**config.mk**
```make
export PLATFORM = asap7
export DESIGN_NAME = instr_fetch_ctrl
export DESIGN_NICKNAME = d
export VERILOG_FILES = /design/src/rtl/proc_isa_pkg.sv /design/src/rtl/instr_field_decode.sv /design/src/rtl/instr_fetch_ctrl.sv
export SDC_FILE = /design/constraint.sdc
export NUM_CORES = 1
export LEC_CHECK = 0
export BUFFER_PORTS_ARGS = -buffer_cell BUFx2_ASAP7_75t_R
export CAP_MARGIN = 10
export CORE_UTILIZATION = 44
export CORNER = BC
export DETAILED_ROUTE_END_ITERATION = 8
export GPL_TIMING_DRIVEN = 0
export PLACE_DENSITY = 0.73
export SETUP_SLACK_MARGIN = 5.0
export SYNTH_ARGS = -nofsm -noshare
export SYNTH_HDL_FRONTEND = slang
export SYNTH_SLANG_ARGS = --single-unit
```
**constraint.sdc**
```tcl
# times in ps, capacitances in fF
create_clock -name clk -period 380 [get_ports clk]
set_input_delay 38 -clock clk [delete_from_list [all_inputs] [get_ports clk]]
set_output_delay 38 -clock clk [all_outputs]
set_load 2 [all_outputs]
```
**src/rtl/proc_isa_pkg.sv**
```systemverilog
// ISA constants shared by the fetch controller, ROM and datapath: opcodes,
// ALU op codes, controller state encoding, IR field positions and instruction classes.
package proc_isa_pkg;

  localparam logic [5:0] OP_AAD   = 6'd1;
  localparam logic [5:0] OP_AADI  = 6'd2;
  localparam logic [5:0] OP_MULI  = 6'd3;
  localparam logic [5:0] OP_SUBI  = 6'd4;
  localparam logic [5:0] OP_BEQ   = 6'd5;
  localparam logic [5:0] OP_JUMP  = 6'd6;
  localparam logic [5:0] OP_STORE = 6'd7;
  localparam logic [5:0] OP_LOAD  = 6'd8;
  localparam logic [5:0] OP_NOOP  = 6'd9;

  localparam logic [1:0] ALU_ADD  = 2'd0;
  localparam logic [1:0] ALU_SUB  = 2'd1;
  localparam logic [1:0] ALU_MUL  = 2'd2;
  localparam logic [1:0] ALU_PASS = 2'd3;

  localparam logic [2:0] ST_FETCH  = 3'd0;
  localparam logic [2:0] ST_DECODE = 3'd1;
  localparam logic [2:0] ST_EXEC   = 3'd2;
  localparam logic [2:0] ST_MEM    = 3'd3;
  localparam logic [2:0] ST_WB     = 3'd4;
  localparam logic [2:0] ST_HALT   = 3'd5;

  localparam int OP_HI  = 31;
  localparam int OP_LO  = 26;
  localparam int RS_HI  = 25;
  localparam int RS_LO  = 21;
  localparam int RT_HI  = 20;
  localparam int RT_LO  = 16;
  localparam int RD_HI  = 15;
  localparam int RD_LO  = 11;
  localparam int IMM_HI = 15;
  localparam int IMM_LO = 0;

  // Class tells the controller which path an instruction takes after EXEC.
  typedef enum logic [2:0] {
    CLS_NOP    = 3'd0,
    CLS_ALU    = 3'd1,
    CLS_LOAD   = 3'd2,
    CLS_STORE  = 3'd3,
    CLS_BRANCH = 3'd4,
    CLS_JUMP   = 3'd5
  } instr_class_e;

  function automatic logic [31:0] sign_ext16(input logic [15:0] v);
    return {{16{v[15]}}, v};
  endfunction

endpackage

```
**src/rtl/instr_field_decode.sv**
```systemverilog
// Combinational instruction decoder: splits the IR into register fields, immediate,
// ALU controls and an instruction class; flags undefined opcodes.
module instr_field_decode
  import proc_isa_pkg::*;
(
  input  logic [31:0]  i_ir,
  output logic [4:0]   o_rs,
  output logic [4:0]   o_rt,
  output logic [4:0]   o_wr,
  output logic [31:0]  o_imm,
  output logic [1:0]   o_alu_op,
  output logic         o_alu_src_imm,
  output instr_class_e o_cls,
  output logic         o_mul,
  output logic         o_illegal
);

  logic [5:0] w_op;

  always_comb begin
    w_op          = i_ir[OP_HI:OP_LO];
    o_rs          = i_ir[RS_HI:RS_LO];
    o_rt          = i_ir[RT_HI:RT_LO];
    o_wr          = (w_op == OP_AAD) ? i_ir[RD_HI:RD_LO] : i_ir[RT_HI:RT_LO];
    o_imm         = sign_ext16(i_ir[IMM_HI:IMM_LO]);
    o_alu_op      = ALU_PASS;
    o_alu_src_imm = 1'b0;
    o_cls         = CLS_NOP;
    o_mul         = 1'b0;
    o_illegal     = 1'b0;
    case (w_op)
      OP_AAD:   begin o_alu_op = ALU_ADD; o_cls = CLS_ALU; end
      OP_AADI:  begin o_alu_op = ALU_ADD; o_alu_src_imm = 1'b1; o_cls = CLS_ALU; end
      OP_MULI:  begin o_alu_op = ALU_MUL; o_alu_src_imm = 1'b1; o_cls = CLS_ALU; o_mul = 1'b1; end
      OP_SUBI:  begin o_alu_op = ALU_SUB; o_alu_src_imm = 1'b1; o_cls = CLS_ALU; end
      OP_BEQ:   begin o_alu_op = ALU_SUB; o_cls = CLS_BRANCH; end
      OP_JUMP:  begin o_cls = CLS_JUMP; end
      // Memory address is always base register plus immediate.
      OP_STORE: begin o_alu_op = ALU_ADD; o_alu_src_imm = 1'b1; o_cls = CLS_STORE; end
      OP_LOAD:  begin o_alu_op = ALU_ADD; o_alu_src_imm = 1'b1; o_cls = CLS_LOAD; end
      OP_NOOP:  begin o_cls = CLS_NOP; end
      default:  begin o_illegal = 1'b1; end
    endcase
  end

endmodule

```
**src/rtl/instr_fetch_ctrl.sv**
```systemverilog
// Multicycle fetch/decode controller (FETCH/DECODE/EXEC/MEM/WB/HALT) driving the ROM pc.
// Define FETCH_RETIRE_CNT_EN to add the retired_cnt instruction counter port.
module instr_fetch_ctrl
  import proc_isa_pkg::*;
#(
  parameter logic [31:0] PC_RESET = 32'h0,
  parameter int          MUL_LAT  = 2
) (
  input  logic        clk,
  input  logic        rst,
  input  logic [31:0] instr,
  input  logic        complete,
  input  logic        alu_zero,
  output logic [31:0] pc,
  output logic [4:0]  rs_addr,
  output logic [4:0]  rt_addr,
  output logic [4:0]  wr_addr,
  output logic [31:0] imm,
  output logic [1:0]  alu_op,
  output logic        alu_src_imm,
  output logic        reg_we,
  output logic        mem_re,
  output logic        mem_we,
  output logic        mem_to_reg,
  output logic        halted,
  output logic        illegal,
`ifdef FETCH_RETIRE_CNT_EN
  output logic [31:0] retired_cnt,
`endif
  output logic [2:0]  dbg_state
);

  localparam int CW = (MUL_LAT > 1) ? $clog2(MUL_LAT) : 1;

  logic [2:0]    r_state;
  logic [31:0]   r_pc;
  logic [31:0]   r_ir;
  logic [4:0]    r_rs;
  logic [4:0]    r_rt;
  logic [4:0]    r_wr;
  logic [31:0]   r_imm;
  logic [1:0]    r_alu_op;
  logic          r_alu_src_imm;
  instr_class_e  r_cls;
  logic [CW-1:0] r_mul_cnt;
  logic          r_illegal;

  logic [4:0]    w_rs;
  logic [4:0]    w_rt;
  logic [4:0]    w_wr;
  logic [31:0]   w_imm;
  logic [1:0]    w_alu_op;
  logic          w_alu_src_imm;
  instr_class_e  w_cls;
  logic          w_mul;
  logic          w_illegal;

  instr_field_decode u_decode (
    .i_ir          (r_ir),
    .o_rs          (w_rs),
    .o_rt          (w_rt),
    .o_wr          (w_wr),
    .o_imm         (w_imm),
    .o_alu_op      (w_alu_op),
    .o_alu_src_imm (w_alu_src_imm),
    .o_cls         (w_cls),
    .o_mul         (w_mul),
    .o_illegal     (w_illegal)
  );

  always_ff @(posedge clk or posedge rst) begin
    if (rst) begin
      r_state       <= ST_FETCH;
      r_pc          <= PC_RESET;
      r_ir          <= '0;
      r_rs          <= '0;
      r_rt          <= '0;
      r_wr          <= '0;
      r_imm         <= '0;
      r_alu_op      <= '0;
      r_alu_src_imm <= 1'b0;
      r_cls         <= CLS_NOP;
      r_mul_cnt     <= '0;
      r_illegal     <= 1'b0;
    end else begin
      case (r_state)
        ST_FETCH: begin
          if (complete) begin
            r_state <= ST_HALT;
          end else begin
            r_ir    <= instr;
            r_pc    <= r_pc + 32'd4;
            r_state <= ST_DECODE;
          end
        end
        ST_DECODE: begin
          r_rs          <= w_rs;
          r_rt          <= w_rt;
          r_wr          <= w_wr;
          r_imm         <= w_imm;
          r_alu_op      <= w_alu_op;
          r_alu_src_imm <= w_alu_src_imm;
          r_cls         <= w_cls;
          r_mul_cnt     <= w_mul ? CW'(MUL_LAT - 1) : '0;
          if (w_illegal) r_illegal <= 1'b1;
          r_state       <= ST_EXEC;
        end
        ST_EXEC: begin
          // Non-zero count means a MULI still has EXEC cycles to spend.
          if (r_mul_cnt != '0) begin
            r_mul_cnt <= r_mul_cnt - CW'(1);
          end else begin
            case (r_cls)
              CLS_BRANCH: begin
                if (alu_zero) r_pc <= r_pc + {r_imm[29:0], 2'b00};
                r_state <= ST_FETCH;
              end
              CLS_JUMP: begin
                r_pc    <= {r_pc[31:28], r_ir[25:0], 2'b00};
                r_state <= ST_FETCH;
              end
              CLS_LOAD, CLS_STORE: r_state <= ST_MEM;
              CLS_ALU:             r_state <= ST_WB;
              default:             r_state <= ST_FETCH;
            endcase
          end
        end
        ST_MEM:  r_state <= (r_cls == CLS_LOAD) ? ST_WB : ST_FETCH;
        ST_WB:   r_state <= ST_FETCH;
        ST_HALT: r_state <= ST_HALT;
        default: r_state <= ST_FETCH;
      endcase
    end
  end

  // Strobes decode straight from state so an async reset removes them at once.
  assign reg_we      = (r_state == ST_WB);
  assign mem_re      = (r_state == ST_MEM) && (r_cls == CLS_LOAD);
  assign mem_we      = (r_state == ST_MEM) && (r_cls == CLS_STORE);
  assign mem_to_reg  = (r_state == ST_WB) && (r_cls == CLS_LOAD);
  assign halted      = (r_state == ST_HALT);
  assign illegal     = r_illegal;
  assign pc          = r_pc;
  assign rs_addr     = r_rs;
  assign rt_addr     = r_rt;
  assign wr_addr     = r_wr;
  assign imm         = r_imm;
  assign alu_op      = r_alu_op;
  assign alu_src_imm = r_alu_src_imm;
  assign dbg_state   = r_state;

`ifdef FETCH_RETIRE_CNT_EN
  logic        w_retire;
  logic [31:0] r_retired;

  always_comb begin
    w_retire = 1'b0;
    if (r_state == ST_EXEC && r_mul_cnt == '0 &&
        (r_cls == CLS_NOP || r_cls == CLS_BRANCH || r_cls == CLS_JUMP))
      w_retire = 1'b1;
    if (r_state == ST_MEM && r_cls == CLS_STORE)
      w_retire = 1'b1;
    if (r_state == ST_WB)
      w_retire = 1'b1;
  end

  always_ff @(posedge clk or posedge rst) begin
    if (rst)           r_retired <= '0;
    else if (w_retire) r_retired <= r_retired + 32'd1;
  end

  assign retired_cnt = r_retired;
`endif

endmodule

```
**asap7_excerpts/config.mk**
```make
# From asap7/config.mk (excerpt)
# The design's config.mk overrides what is set with ?=.
export DONT_USE_CELLS          = *x1p*_ASAP7* *xp*_ASAP7*
export DONT_USE_CELLS          += SDF* ICG*
export MIN_ROUTING_LAYER       ?= M2
export MIN_CLK_ROUTING_LAYER   ?= M4
export MAX_ROUTING_LAYER       ?= M7
```
**asap7_excerpts/tech.lef**
```lef
# From asap7/lef/asap7_tech_1x_201209.lef (excerpt)
LAYER M2
  TYPE ROUTING ;
  DIRECTION HORIZONTAL ;
  WIDTH 0.018 ;
  PITCH 0.045 0.036 ;
END M2
LAYER M3
  TYPE ROUTING ;
  DIRECTION VERTICAL ;
  PITCH 0.036 ;
  WIDTH 0.018 ;
END M3
LAYER M4
  TYPE ROUTING ;
  DIRECTION HORIZONTAL ;
  PITCH 0.048 ;
  WIDTH 0.024 ;
END M4
LAYER M5
  TYPE ROUTING ;
  DIRECTION VERTICAL ;
  PITCH 0.048 ;
  WIDTH 0.024 ;
END M5
LAYER M6
  TYPE ROUTING ;
  DIRECTION HORIZONTAL ;
  PITCH 0.064 ;
  WIDTH 0.032 ;
END M6
LAYER M7
  TYPE ROUTING ;
  DIRECTION VERTICAL ;
  PITCH 0.064 ;
  WIDTH 0.032 ;
  TYPE ROUTING ;
  DIRECTION VERTICAL ;
END M7
# From asap7/lef/asap7sc7p5t_28_R_1x_220121a.lef (excerpt)
SITE asap7sc7p5t
  CLASS CORE ;
  SIZE 0.054 BY 0.270 ;
END asap7sc7p5t
```
**asap7_excerpts/setRC.tcl**
```tcl
# From asap7/setRC.tcl (excerpt)
# Resistance in kohm and capacitance in fF, per um of wire. Final timing uses extracted values instead.
set_layer_rc -layer M2 -resistance 4.62311E-02 -capacitance 1.84542E-01
set_layer_rc -layer M3 -resistance 3.63251E-02 -capacitance 1.53955E-01
set_layer_rc -layer M4 -resistance 2.03083E-02 -capacitance 1.89434E-01
set_layer_rc -layer M5 -resistance 1.93005E-02 -capacitance 1.71593E-01
set_layer_rc -layer M6 -resistance 1.18619E-02 -capacitance 1.76146E-01
set_layer_rc -layer M7 -resistance 1.25311E-02 -capacitance 1.47030E-01
set_wire_rc -signal -resistance 3.23151E-02 -capacitance 1.73323E-01
set_wire_rc -clock -resistance 5.13971E-02 -capacitance 1.44549E-01
```
**asap7_excerpts/cells.lib**
```liberty
/* Excerpt of the cell library that the flow read, with its values unchanged. Cells: for some kinds
   of gate, the type with the most instances after synthesis of the first run. It also covers part
   of the worst setup path after layout of the first run. Delay tables are given for some arcs of
   that path, cut to the rows and columns near its slews and loads. Of an arc's conditions, only
   those that set its delay on the path are kept. Further tables are examples, with their first few
   index points only. Units and nominal conditions, the same in each file, are given once. Other
   cells, attributes and tables are omitted. */
/* asap7/lib/NLDM/asap7sc7p5t_AO_RVT_FF_nldm_211120.lib.gz */
library (asap7sc7p5t_AO_RVT_FF_nldm_211120) {
  delay_model : table_lookup;
  capacitive_load_unit (1,ff);
  leakage_power_unit : "1pW";
  time_unit : "1ps";
  voltage_unit : "1V";
  input_threshold_pct_fall : 50;
  input_threshold_pct_rise : 50;
  nom_temperature : 0;
  nom_voltage : 0.77;
  output_threshold_pct_fall : 50;
  output_threshold_pct_rise : 50;
  slew_lower_threshold_pct_fall : 10;
  slew_lower_threshold_pct_rise : 10;
  slew_upper_threshold_pct_fall : 90;
  slew_upper_threshold_pct_rise : 90;
  operating_conditions (PVT_0P77V_0C) {
    process : 1;
    temperature : 0;
    voltage : 0.77;
  }
  lu_table_template (delay_template_7x7_x1) {
    variable_1 : input_net_transition;
    variable_2 : total_output_net_capacitance;
  }
  cell (AO22x1_ASAP7_75t_R) {
    area : 0.13122;
    pin (Y) {
      direction : output;
      function : "(A1 * A2) + (B1 * B2)";
      max_capacitance : 46.08;
      timing () {
        related_pin : "A2";
        timing_sense : positive_unate;
        timing_type : combinational;
        when : "(A1 * !B1 * B2)";
        cell_fall (delay_template_7x7_x1) {
          index_1 ("10, 20, 40");
          index_2 ("0.72, 1.44, 2.88");
          values ( \
            "18.7725, 21.125, 25.1404", \
            "20.9848, 23.3318, 27.3328", \
            "24.4857, 26.9134, 30.9738" \
          );
        }
      }
    }
    pin (A1) {
      direction : input;
      capacitance : 0.415121;
    }
    pin (A2) {
      direction : input;
      capacitance : 0.451093;
    }
    pin (B1) {
      direction : input;
      capacitance : 0.439486;
    }
    pin (B2) {
      direction : input;
      capacitance : 0.466129;
    }
  }
}
/* asap7/lib/NLDM/asap7sc7p5t_INVBUF_RVT_FF_nldm_220122.lib.gz */
library (asap7sc7p5t_INVBUF_RVT_FF_nldm_211120) {
  lu_table_template (delay_template_7x7_x1) {
    variable_1 : input_net_transition;
    variable_2 : total_output_net_capacitance;
  }
  cell (BUFx2_ASAP7_75t_R) {
    area : 0.0729;
    leakage_power () {
      value : 86.9786;
    }
    pin (Y) {
      direction : output;
      function : "A";
      max_capacitance : 92.16;
      timing () {
        related_pin : "A";
        timing_sense : positive_unate;
        timing_type : combinational;
        cell_fall (delay_template_7x7_x1) {
          index_1 ("5, 10, 20");
          index_2 ("2.88, 5.76, 11.52");
          values ( \
            "15.6055, 19.421, 26.363", \
            "17.2451, 21.0313, 27.9712", \
            "20.3794, 24.1683, 31.066" \
          );
        }
      }
    }
    pin (A) {
      direction : input;
      capacitance : 0.577042;
    }
  }
  cell (INVx1_ASAP7_75t_R) {
    area : 0.04374;
    leakage_power () {
      value : 32.6162;
    }
    pin (Y) {
      direction : output;
      function : "!A";
      max_capacitance : 46.08;
    }
    pin (A) {
      direction : input;
      capacitance : 0.683716;
    }
  }
}
/* asap7/lib/NLDM/asap7sc7p5t_OA_RVT_FF_nldm_211120.lib.gz */
library (asap7sc7p5t_OA_RVT_FF_nldm_211120) {
  cell (OA21x2_ASAP7_75t_R) {
    area : 0.10206;
    leakage_power () {
      value : 118.393;
    }
    pin (Y) {
      direction : output;
      function : "(A1 * B) + (A2 * B)";
      max_capacitance : 92.16;
    }
    pin (A1) {
      direction : input;
      capacitance : 0.618357;
    }
    pin (A2) {
      direction : input;
      capacitance : 0.64849;
    }
    pin (B) {
      direction : input;
      capacitance : 0.636321;
    }
  }
}
/* asap7/lib/NLDM/asap7sc7p5t_SIMPLE_RVT_FF_nldm_211120.lib.gz */
library (asap7sc7p5t_SIMPLE_RVT_FF_nldm_250407) {
  lu_table_template (delay_template_7x7) {
    variable_1 : input_net_transition;
    variable_2 : total_output_net_capacitance;
  }
  cell (NAND2x1_ASAP7_75t_R) {
    area : 0.08748;
    cell_leakage_power : 73.0228;
    leakage_power () {
      value : 73.0228;
    }
    pin (Y) {
      direction : output;
      function : "(!A) + (!B)";
      max_capacitance : 46.08;
      timing () {
        related_pin : "A";
        timing_sense : negative_unate;
        timing_type : combinational;
        cell_rise (delay_template_7x7) {
          index_1 ("10, 20");
          index_2 ("0.72, 1.44");
          values ( \
            "9.39398, 11.4082", \
            "12.2943, 14.6909" \
          );
        }
      }
    }
    pin (A) {
      direction : input;
      capacitance : 1.07898;
    }
    pin (B) {
      direction : input;
      capacitance : 1.08055;
    }
  }
  cell (OR3x1_ASAP7_75t_R) {
    area : 0.08748;
    pin (Y) {
      direction : output;
      function : "(A) + (B) + (C)";
      max_capacitance : 46.08;
      timing () {
        related_pin : "C";
        timing_sense : positive_unate;
        timing_type : combinational;
        cell_fall (delay_template_7x7) {
          index_1 ("10, 20, 40, 80");
          index_2 ("2.88, 5.76, 11.52");
          values ( \
            "27.4568, 34.8433, 48.5186", \
            "29.1497, 36.5426, 50.231", \
            "31.9081, 39.4055, 53.1461", \
            "36.1276, 43.787, 57.6517" \
          );
        }
      }
    }
    pin (A) {
      direction : input;
      capacitance : 0.653695;
    }
    pin (B) {
      direction : input;
      capacitance : 0.613187;
    }
    pin (C) {
      direction : input;
      capacitance : 0.646268;
    }
  }
  cell (OR3x4_ASAP7_75t_R) {
    area : 0.13122;
    pin (Y) {
      direction : output;
      function : "(A) + (B) + (C)";
      max_capacitance : 184.32;
      timing () {
        related_pin : "B";
        timing_sense : positive_unate;
        timing_type : combinational;
        cell_fall (delay_template_7x7) {
          index_1 ("20, 40");
          index_2 ("2.88, 5.76");
          values ( \
            "36.9764, 40.36", \
            "41.6413, 45.0155" \
          );
        }
      }
    }
    pin (A) {
      direction : input;
      capacitance : 0.654447;
    }
    pin (B) {
      direction : input;
      capacitance : 0.61331;
    }
    pin (C) {
      direction : input;
      capacitance : 0.642274;
    }
  }
  cell (OR4x1_ASAP7_75t_R) {
    area : 0.10206;
    pin (Y) {
      direction : output;
      function : "(A) + (B) + (C) + (D)";
      max_capacitance : 46.08;
      timing () {
        related_pin : "C";
        timing_sense : positive_unate;
        timing_type : combinational;
        cell_fall (delay_template_7x7) {
          index_1 ("20, 40");
          index_2 ("0.72, 1.44, 2.88");
          values ( \
            "27.6714, 30.5369, 35.2469", \
            "30.6466, 33.6204, 38.3894" \
          );
        }
      }
    }
    pin (A) {
      direction : input;
      capacitance : 0.65693;
    }
    pin (B) {
      direction : input;
      capacitance : 0.613645;
    }
    pin (C) {
      direction : input;
      capacitance : 0.612334;
    }
    pin (D) {
      direction : input;
      capacitance : 0.630443;
    }
  }
}
/* asap7/lib/NLDM/asap7sc7p5t_SEQ_RVT_FF_nldm_220123.lib */
library (asap7sc7p5t_SEQ_RVT_FF_nldm_220123) {
  lu_table_template (delay_template_7x7) {
    variable_1 : input_net_transition;
    variable_2 : total_output_net_capacitance;
  }
  power_lut_template (passive_power_template_7x1) {
    variable_1 : input_transition_time;
  }
  cell (DFFASRHQNx1_ASAP7_75t_R) {
    area : 0.37908;
    leakage_power () {
      value : 190.671;
    }
    pin (QN) {
      direction : output;
      function : "IQN";
      max_capacitance : 46.08;
      timing () {
        related_pin : "CLK";
        timing_sense : non_unate;
        timing_type : rising_edge;
        cell_fall (delay_template_7x7) {
          index_1 ("20, 40");
          index_2 ("0.72, 1.44");
          values ( \
            "40.8568, 44.7739", \
            "45.0069, 48.9207" \
          );
        }
      }
    }
    pin (CLK) {
      direction : input;
      capacitance : 0.503152;
      internal_power () {
        when : "(!D * !RESETN * !SETN * !QN)";
        rise_power (passive_power_template_7x1) {
          index_1 ("5, 10, 20");
          values ( \
            "0.3345, 0.32966, 0.324972" \
          );
        }
      }
    }
    pin (D) {
      direction : input;
      capacitance : 0.623429;
    }
    pin (RESETN) {
      direction : input;
      capacitance : 0.802909;
    }
    pin (SETN) {
      direction : input;
      capacitance : 1.16446;
    }
    ff (IQN,IQNN) {
      clear : "!SETN";
      clocked_on : "CLK";
      next_state : "!D";
      preset : "!RESETN";
    }
  }
}
```
==> Cells and area after synthesis of the first run, for the excerpt's cell types <==
{ "synth_cells_by_type": {"columns": ["lib_cell", "count", "area_um2"], "rows": [
  ["NAND2x1", 107, 9.360],
  ["DFFASRHQNx1", 104, 39.424],
  ["INVx1", 100, 4.374],
  ["OA21x2", 86, 8.777],
  ["BUFx2", 73, 5.322],
  ["OR3x1", 33, 2.887],
  ["OR4x1", 14, 1.429],
  ["AO22x1", 7, 0.919],
  ["OR3x4", 2, 0.262],
  ["other types (35)", 430, 49.893],
  ["total", 956, 122.647]
]} }

==> Slew, load and delay along the final worst setup path of the first run <==
Loads are pin plus wire capacitance. Wire resistance can move a delay away from a plain table lookup.
{ "layout_launch": {"path_type": "register to register", "launch_clock_arrival_ps": 51.1} }
{ "layout_arcs": {"columns": ["lib_cell", "arc", "edges", "input_wire_delay_ps", "in_slew_ps", "output_load_fF", "arc_delay_ps"], "rows": [
  ["DFFASRHQNx1", "CLK to QN", "rise to fall", 0.0, 24.5, 0.78, 42.1],
  ["BUFx3", "A to Y", "fall to fall", 0.1, 14.5, 8.73, 21.0],
  ["OR3x1", "C to Y", "fall to fall", 1.6, 20.1, 2.97, 29.3],
  ["OR4x1", "C to Y", "fall to fall", 0.3, 20.0, 2.31, 33.2],
  ["BUFx2", "A to Y", "fall to fall", 0.4, 18.9, 8.78, 26.4],
  ["OR3x4", "B to Y", "fall to fall", 0.4, 27.0, 2.86, 38.5],
  ["OR3x1", "C to Y", "fall to fall", 0.3, 13.9, 4.40, 31.7],
  ["OR4x1", "C to Y", "fall to fall", 0.3, 27.7, 0.89, 29.5],
  ["AO22x1", "A2 to Y", "fall to fall", 0.1, 10.9, 1.21, 20.6],
  ["NAND2x1", "A to Y", "fall to rise", 0.1, 11.0, 0.90, 10.2]
]} }
{ "layout_capture": {"arrival_time_ps": 337.1, "required_time_ps": 417.5, "slack_ps": 80.3} }

==> results of run 1 <==
[cells in the mapped netlist (all sizes together)]
master,number
TIEHI,1
OA22,8
NOR2,26
NOR3,2
AO22,7
OR2,32
AO21,72
OR5,10
OAI22,5
OR4,16
XNOR2,34
AO31,3
OA211,26
AO221,10
AO32,10
BUF,90
AOI21,16
FA,1
AND5,6
DFFASRHQN,104
AO211,6
NAND2,107
AND4,18
XOR2,26
OAI21,12
AND2,29
TIELO,1
OA21,86
AND3,30
OA31,1
AOI22,4
OR3,40
MAJ,8
INV,100
OA222,3
AOI211,6
[metal layers]
metal	track usage	share of wire
M5	0.0265	0.028
M4	0.0277	0.12
M7	0	0
M3	0.221	0.48
M6	0	0
M2	0.265	0.36
[worst paths after layout]
check / startpoint / to / slack [ps]
setup / recovery: pc[10]$_DFFE_PP0P_ / pc[26]$_DFFE_PP0P_ / 80
hold / removal: instr[28] / r_ir[28]$_DFFE_PP0P_ / 9
setup reg to reg: pc[10]$_DFFE_PP0P_ / pc[26]$_DFFE_PP0P_ / 80
hold reg to reg: illegal$_DFFE_PP0P_ / illegal$_DFFE_PP0P_ / 38
max in group asynchronous: rst / pc[30]$_DFFE_PP0P_ / 283
min in group asynchronous: rst / r_ir[5]$_DFFE_PP0P_ / 13
[worst max-delay path: stages, from the launching register on]
cell	delay, ps
DFFASRHQNx1	42
BUFx3	21
OR3x1	29
OR4x1	33
BUFx2	26
OR3x4	39
OR3x1	32
OR4x1	29
AO22x1	21
NAND2x1	10
[metrics by stage]
| stage | cell area (µm²) | setup WS (ps) | hold WS, ps |
|---|---|---|---|
| finish | 145 | 80.3 | 8.86 |
| global route | 145 | 74.8 | 5.51 |
| CTS | 145 | 82.3 | 7.35 |
| detailed placement | 141 | 86.7 | 37.2 |
| global placement | 140 | 78.0 | 37.1 |
| floorplan | 127 | 101 | 35.9 |
[layout make-up]
class	instances	share of cell area
well taps	122	0.0246
multi-input cells	660	0.492
clock inverters	2	0.00292
clock buffers	13	0.0120
flip-flops and latches	104	0.273
repair buffers	150	0.0808
inverters	100	0.0303
plain buffers	90	0.0528
tie cells	106	0.0321
[kinds of logic (layout without fill, tap and decap cells)]
logic type,after synthesis,count (layout)
xor gates and xnor gates,60,60
other,2,106
adders and majority gates,9,9
DFF,104,104
buffers and inverters,190,355
and+or+nand+nor,316,316
AOI/OAI and AO/OA,275,275
[what timing repair did]
action / CTS / global route
hold buffers: 23 / 0
endpoints found under the hold margin: 23 / 0
resized for setup: 0 / 0
[power by group]
part,internal [µW],switching (µW)
Clock,121,144
Sequential,662,171
Combinational,1310,1260
Total,2100,1580
[registers in the layout, summed over array words and instances, names as in the netlist]
name,count
rt_addr,5
dbg_state,3
rs_addr,5
alu_src_imm,1
alu_op,2
illegal,1
imm,16
r_cls,3
wr_addr,5
r_mul_cnt,1
pc,30
r_ir,32
==> impl_metrics.yaml, run 1 <==
setup_path:
  cp_max_fo: 10
  criticalPathCategory: "reg -> reg"
  reg2reg_depth: 9
  crit_arrival_ps: 337
  critPathCaptureType: "flip-flop"
  cp-start-kind: "flip-flop"
  worstPathRequired_ps: 417
power_and_ir_drop:
  powerDensity_mw_per_mm2: 25400
  power.total_uw: 3670
  peakVddDrop_v: 0.00788
  power.static_leakage_uw: 0.0861
clock_network:
  clock_latency_ps: 51
  post-cts-setup-buffers: 0
  cts_buffer_depth: 2
  clkSlewWorstSetupHoldPaths_ps: 25
  numCtsBuffers: 9
  cts_tree: "done"
  htreeDepth: 3
  clock_sinks: 104
  root_buffer: "BUFx4"
yosys:
  synthTopCellsByArea: "DFFASRHQNx1, NAND2x1, OA21x2"
  syn_area_um2: 123
  synth-simple-area-share: 0.236
  synth_xor_area_frac: 0.0785
  synthDominantCellAreaShare: 0.321
  yosysWarnings: 1
  seq_area_frac_synth: 0.321
  synth_cells: 956
  synth_compound_area_frac: 0.255
  yosys.area_share.adder: 0.0102
  ys_seq_elements: 104
  syn_avg_cell_area_um2: 0.128
  synth.lib_cells_used.distinct: 44
  synth_top_cell_by_area: "DFFASRHQNx1"
  synth_comb_area_leader: "compound AO/OA/AOI/OAI gates"
sta:
  finalSetupViolations: 0
  worstMarginPinSlew_ps: 88.0
  slew_viol_final: 0
  rsz0062_at_grt: "no"
  fin_tns_setup_ps: 0
  hold_viol_final: 0
  min_period_over_period: 0.789
  period_needed_ps: 300
  fin_skew_ps: 4.25
  max_freq_mhz: 3340
  slew_headroom: 0.725
finish:
  final_cells: 1347
  final_common_cell: "BUFx2"
  multi_input_area_um2: 71.1
  layout_common_cells: "BUFx2, NAND2x1, DFFASRHQNx1, TIEHIx1, INVx1"
  final_nets: 1258
  n_fill_cell: 1513
  antenna_cells: 0
  utilization: 0.528
  drive_above_1_share: 0.431
  seqCellArea_um2: 39.4
  synthToLayoutAreaGrowth_pct: 17.9
min_path:
  worstHoldPathCells: 3
  hold_class: "in -> reg"
detailed_routing:
  wirelength_mm: 3.18
  wl_m4_um: 392
  detail-route-antenna-nets: 0
  post-route-drc-count: 0
  num_vias: 10200
  wl_m3_mm: 1.54
  routedLengthm2_mm: 1.16
  vias_per_cell: 7.54
  first_iter_violations: 293
  dr.pass1.iters: 4
  drt-wirelength-per-cell_um: 2.36
die:
  die_w_um: 18.7
  die_h_um: 18.7
  core_area_um2: 274
  placementRows: 61
  die_area_um2: 350
  initial_utilization: 0.448
  ios: 127
grt:
  grt_usage: 0.111
  grt_max_degree: 33
  grt_pass1_wl_mm: 4.84
  grt_pass1_vias: 8914
  grt_overflow: 0
run:
  cap_violations: 0
placement:
  dp.cells: 1309
  gp_congestion: 0.623
  io_buffer_count: 124
  dp_hpwl_mm: 2.50
status:
  outcome: "complete, no violations"
Power figures use the tool's default switching activity.
==> run 2: changes to the inputs <==
clock period = 284 ps   (was 380 ps; I/O delays follow)
==> impl_metrics.yaml, run 2 (synthesis gave the netlist of run 1 again) <==
clock_network:
  clkSlewWorstSetupHoldPaths_ps: 23
  clock_sinks: 104
  cts_tree: "done"
  clock_latency_ps: 52
  root_buffer: "BUFx4"
  htreeDepth: 3
  numCtsBuffers: 9
  cts_buffer_depth: 2
detailed_routing:
  first_iter_violations: 290
  num_vias: 10500
  vias_per_cell: 7.39
  wirelength_mm: 3.22
  drt-wirelength-per-cell_um: 2.28
  post-route-drc-count: 0
  detail-route-antenna-nets: 0
  dr.pass1.iters: 4
sta:
  layout_setup_ws_ps: -4.68
  fin_tns_setup_ps: -4.97
  rsz0062_at_grt: "yes"
  period_needed_ps: 289
  worstMarginPinSlew_ps: 105
  slew_headroom: 0.672
  finalSetupViolations: 2
  min_period_over_period: 1.02
  slew_viol_final: 0
  fin_skew_ps: 4.87
  max_freq_mhz: 3460
  hold_viol_final: 0
setup_path:
  worstSetupEndpoint: "pc[24]$_DFFE_PP0P_"
  reg2reg_depth: 10
  crit_start: "pc[2]$_DFFE_PP0P_"
  r2r_slack_ps: -5
  critPathCaptureType: "flip-flop"
  r2r_end: "pc[24]$_DFFE_PP0P_"
  criticalPathCategory: "reg -> reg"
  cp-start-kind: "flip-flop"
  crit_arrival_ps: 328
  cp_max_fo: 4
  reg2reg_from: "pc[2]$_DFFE_PP0P_"
  worstPathRequired_ps: 324
placement:
  io_buffer_count: 124
  dp.cells: 1308
  post-place-ws_ps: -8.15
  gp_congestion: 0.621
  dp_hpwl_mm: 2.45
finish:
  final_cells: 1414
  largest_reg_flops: 32
  top_register: "r_ir"
  final_nets: 1324
  final_common_cell: "BUFx2"
  layout_common_cells: "BUFx2, NAND2x1, DFFASRHQNx1, TIEHIx1, INVx1"
  antenna_cells: 0
  drive_above_1_share: 0.463
  synthToLayoutAreaGrowth_pct: 22.6
die:
  core_area_um2: 274
  ios: 127
  initial_utilization: 0.448
  die_h_um: 18.7
  die_w_um: 18.7
  die_area_um2: 350
  placementRows: 61
grt:
  grt_usage: 0.110
  grt_pass1_vias: 9183
  grt_max_degree: 42
  grt_overflow: 0
  grt_pass1_wl_mm: 4.86
status:
  outcome: "complete, but fails checks"
  failed_checks: "setup timing"
power_and_ir_drop:
  power_frac_clock: 0.067
  net-switching-power_uw: 2170
  power_frac_seq: 0.220
  peakVddDrop_v: 0.0110
  cell_internal_pwr_uw: 2920
  p_comb_frac: 0.713
  sw_frac_of_total: 0.426
  powerDensity_mw_per_mm2: 33800
  power.static_leakage_uw: 0.0910
run:
  cap_violations: 0
min_path:
  hold_class: "in -> async"
==> run 2: changes by cell type in the layout (fill, tap and decap cells not counted) <==
cell,before,now
OR3x2,5,7
BUFx8,6,5
BUFx6f,8,14
CKINVDCx6p67,0,1
INVx1,99,98
INVx2,1,2
BUFx12,2,1
BUFx16f,3,2
INVx4,0,2
OR3x1,33,31
BUFx2,220,244
BUFx3,4,41
==> run 2: how the worst min path moves through the flow <==
stage | start | to | depth (start not counted)
global route | rst | imm[3]$_DFFE_PP0P_ | 3
detailed placement | illegal$_DFFE_PP0P_ | illegal$_DFFE_PP0P_ | 1
global placement | illegal$_DFFE_PP0P_ | illegal$_DFFE_PP0P_ | 1
CTS | instr[4] | r_ir[4]$_DFFE_PP0P_ | 3
floorplan | instr[31] | r_ir[31]$_DFFE_PP0P_ | 1
finish | rst | r_ir[3]$_DFFE_PP0P_ | 3
==> run 2: area by class of cell <==
type | instances | area, µm²
Clock buffer | 11 | 1.33
Timing Repair Buffer | 216 | 16.8
Sequential cell | 104 | 39.4
Multi-Input combinational cell | 660 | 71.2
Buffer | 90 | 8.05
Clock inverter | 5 | 0.948
Fill cell | 1427 | 124
Tie cell | 106 | 4.64
Inverter | 100 | 4.40
Tap cell | 122 | 3.56
==> run 2: what timing repair did <==
action / in CTS / in global routing
pin swaps: 7 / 13
endpoints found under the hold margin: 57 / 1
setup buffers: 12 / 23
gates cloned: 0 / 0
gates resized for setup: 15 / 1
setup endpoints to repair: 9 / 10
hold buffers: 54 / 1
==> run 2: critical path, stage by stage (launching register included) <==
cell,delay [ps]
DFFASRHQNx1,54
NOR2x1,15
FAx1,21
MAJx2,25
MAJx2,24
OR4x1,36
AND3x1,20
OA222x2,26
XNOR2x2,22
OA21x2,15
AO21x1,14
==> run 2: power by group through the flow <==
| stage | combinational [µW] | sequential [µW] | clock (µW) |
|---|---|---|---|
| 2_1_floorplan | 2880 | 1100 | 0 |
| 3_3_place_gp | 3390 | 1130 | 0 |
| 3_5_place_dp | 3410 | 1130 | 0 |
| 4_1_cts | 3480 | 1120 | 341 |
| 5_1_grt | 3750 | 1130 | 354 |
| 6_report | 3630 | 1120 | 340 |
==> run 2: metal layers <==
layer,global-route usage,part of all wire,vias up,wire [µm]
M1,-,-,3819,-
M5,0.0278,0.033,0,105
M4,0.0246,0.13,113,405
M2,0.269,0.36,5691,1170
M7,0,0,-,0
M6,0,0,0,0
M3,0.219,0.48,828,1540
==> run 2: per-stage QoR <==
stage                      util  cell area (µm²)  hold slack (ps)  power, µW
after floorplan               -              127             33.3       3980
after global placement    0.510              140             37.3       4530
after detailed placement  0.513              140             38.0       4540
after CTS                 0.541              148           0.0277       4940
after global routing      0.549              150             4.86       5240
final                     0.549              150             6.51       5090
==> run 3: changes to the inputs <==
ABC_AREA = 0   (was not set)
CORE_UTILIZATION = 30   (was 44)
PLACE_DENSITY = 0.57   (was 0.73)
==> impl_metrics.yaml, run 3 (synthesis gave the netlist of run 1 again) <==
detailed_routing:
  first_iter_violations: 237
  detail-route-antenna-nets: 0
  vias_per_cell: 7.20
  routedLengthm2_mm: 1.43
  drt-wirelength-per-cell_um: 2.46
  wl_m3_mm: 1.74
  num_vias: 10400
  post-route-drc-count: 0
  dr.pass1.iters: 4
  wirelength_mm: 3.54
  wl_m4_um: 303
grt:
  grt_usage: 0.0864
  grt_pass1_vias: 9181
  grt_overflow: 0
  grt_pass1_wl_mm: 5.25
  grt_max_degree: 41
finish:
  final_common_cell: "BUFx2"
  seqCellArea_um2: 39.4
  largest_reg_flops: 32
  n_fill_cell: 2059
  final_nets: 1325
  drive_above_1_share: 0.465
  antenna_cells: 0
  layout_common_cells: "BUFx2, NAND2x1, DFFASRHQNx1, TIEHIx1, INVx1"
  fin_area_um2: 151
  multi_input_area_um2: 71.2
  synthToLayoutAreaGrowth_pct: 23.1
  top_register: "r_ir"
  utilization: 0.375
placement:
  placed_cell_area_um2: 141
  dp_hpwl_mm: 2.73
  io_buffer_count: 124
  gp_congestion: 0.603
setup_path:
  criticalPathCategory: "reg -> reg"
  slowest_stage: "DFFASRHQNx1"
  critPathCaptureType: "flip-flop"
  path_common_cell: "MAJx2"
  reg2reg_depth: 10
  crit_arrival_ps: 327
  max_stage_delay_ps: 55
  cp_max_fo: 4
  r2r_slack_ps: -3
  reg2reg_from: "pc[2]$_DFFE_PP0P_"
  worstPathRequired_ps: 323
  cp-start-kind: "flip-flop"
  r2r_end: "pc[24]$_DFFE_PP0P_"
  crit_chain: "NOR2x1, FAx1, MAJx2, MAJx2, OR4x1, AND3x1, OA222x2, XNOR2x2, OA21x2, AO21x1"
sta:
  whs_ps: 9.24
  slew_headroom: 0.619
  min_period_over_period: 1.01
  finalSetupViolations: 2
  period_needed_ps: 287
  layout_setup_ws_ps: -3.50
  fin_skew_ps: 4.53
  max_freq_mhz: 3480
  slew_viol_final: 0
  rsz0062_at_grt: "yes"
  worstMarginPinSlew_ps: 122
  fin_tns_setup_ps: -4.62
  hold_viol_final: 0
die:
  die_area_um2: 494
  initial_utilization: 0.305
  die_w_um: 22.2
  ios: 127
  die_h_um: 22.2
  placementRows: 74
  core_area_um2: 402
clock_network:
  clock_latency_ps: 53
  numCtsBuffers: 9
  cts_buffer_depth: 2
  htreeDepth: 3
  cts_tree: "done"
  clock_sinks: 104
  clkSlewWorstSetupHoldPaths_ps: 23
  root_buffer: "BUFx4"
power_and_ir_drop:
  powerDensity_mw_per_mm2: 33800
  power.static_leakage_uw: 0.0915
  peakVddDrop_v: 0.00727
run:
  cap_violations: 0
status:
  outcome: "complete, but fails checks"
  failed_checks: "setup timing"
min_path:
  hold_class: "in -> async"
-- run 3: changes by cell type in the layout (fill, tap and decap cells not counted), sizes merged --
cell / before / now
BUF: 317 / 319
CKINVDC: 2 / 1
-- run 3: per-layer routing --
layer	up-vias	GRT usage	part of all wire
M1	3821	-	-
M2	5847	0.211	0.40
M3	616	0.176	0.49
M4	85	0.0192	0.086
M5	2	0.0138	0.018
M6	0	0	0
M7	-	0	0
-- run 3: what timing repair did --
action,in CTS,in global routing
endpoints found under the hold margin,37,0
setup buffers,13,23
setup endpoints to repair,9,11
gates resized for setup,12,5
pin swaps,10,13
hold buffers,55,0
-- run 3: area by class of cell --
cell class / count / share of cell area
tap: 148 / 0.0286
buffer: 90 / 0.0528
timing repair buffer: 217 / 0.112
multi-input combinational: 660 / 0.472
tie: 106 / 0.0307
sequential: 104 / 0.261
inverter: 100 / 0.0293
clock buffer: 12 / 0.00966
clock inverter: 4 / 0.00396
-- run 3: worst max-delay path by stage --
| stage | start | end | slack, ps | depth (start not counted) |
|---|---|---|---|---|
| floorplan | pc[17]$_DFFE_PP0P_ | pc[31]$_DFFE_PP0P_ | 8 | 9 |
| global placement | rst | rs_addr[1]$_DFFE_PP0P_ | -20 | 2 |
| detailed placement | pc[8]$_DFFE_PP0P_ | pc[26]$_DFFE_PP0P_ | -10 | 9 |
| CTS | pc[2]$_DFFE_PP0P_ | pc[24]$_DFFE_PP0P_ | -1 | 10 |
| global route | pc[2]$_DFFE_PP0P_ | pc[24]$_DFFE_PP0P_ | -9 | 10 |
| finish | pc[2]$_DFFE_PP0P_ | pc[24]$_DFFE_PP0P_ | -3 | 10 |
-- run 3: per-stage QoR --
step,instances,power (µW),setup slack [ps]
floorplan,1060,3980,8.10
detailed placement,1334,4570,-9.65
finish,1441,5100,-3.50
global route,1441,5280,-8.68
global placement,1332,4570,-20.1
CTS,1418,5000,-1.33
-- run 3: critical path: cells and delay by family, from the launching register on --
family / cells / cell delay [ps]
fa+ha+maj: 3 / 68
compound gates: 3 / 54
simple gates: 3 / 72
xor+xnor: 1 / 22
flops: 1 / 55
-- run 3: where the power goes --
part | switching, µW | internal, µW
Combinational | 1750 | 1890
Clock | 206 | 140
Sequential | 226 | 886
Total | 2190 | 2920
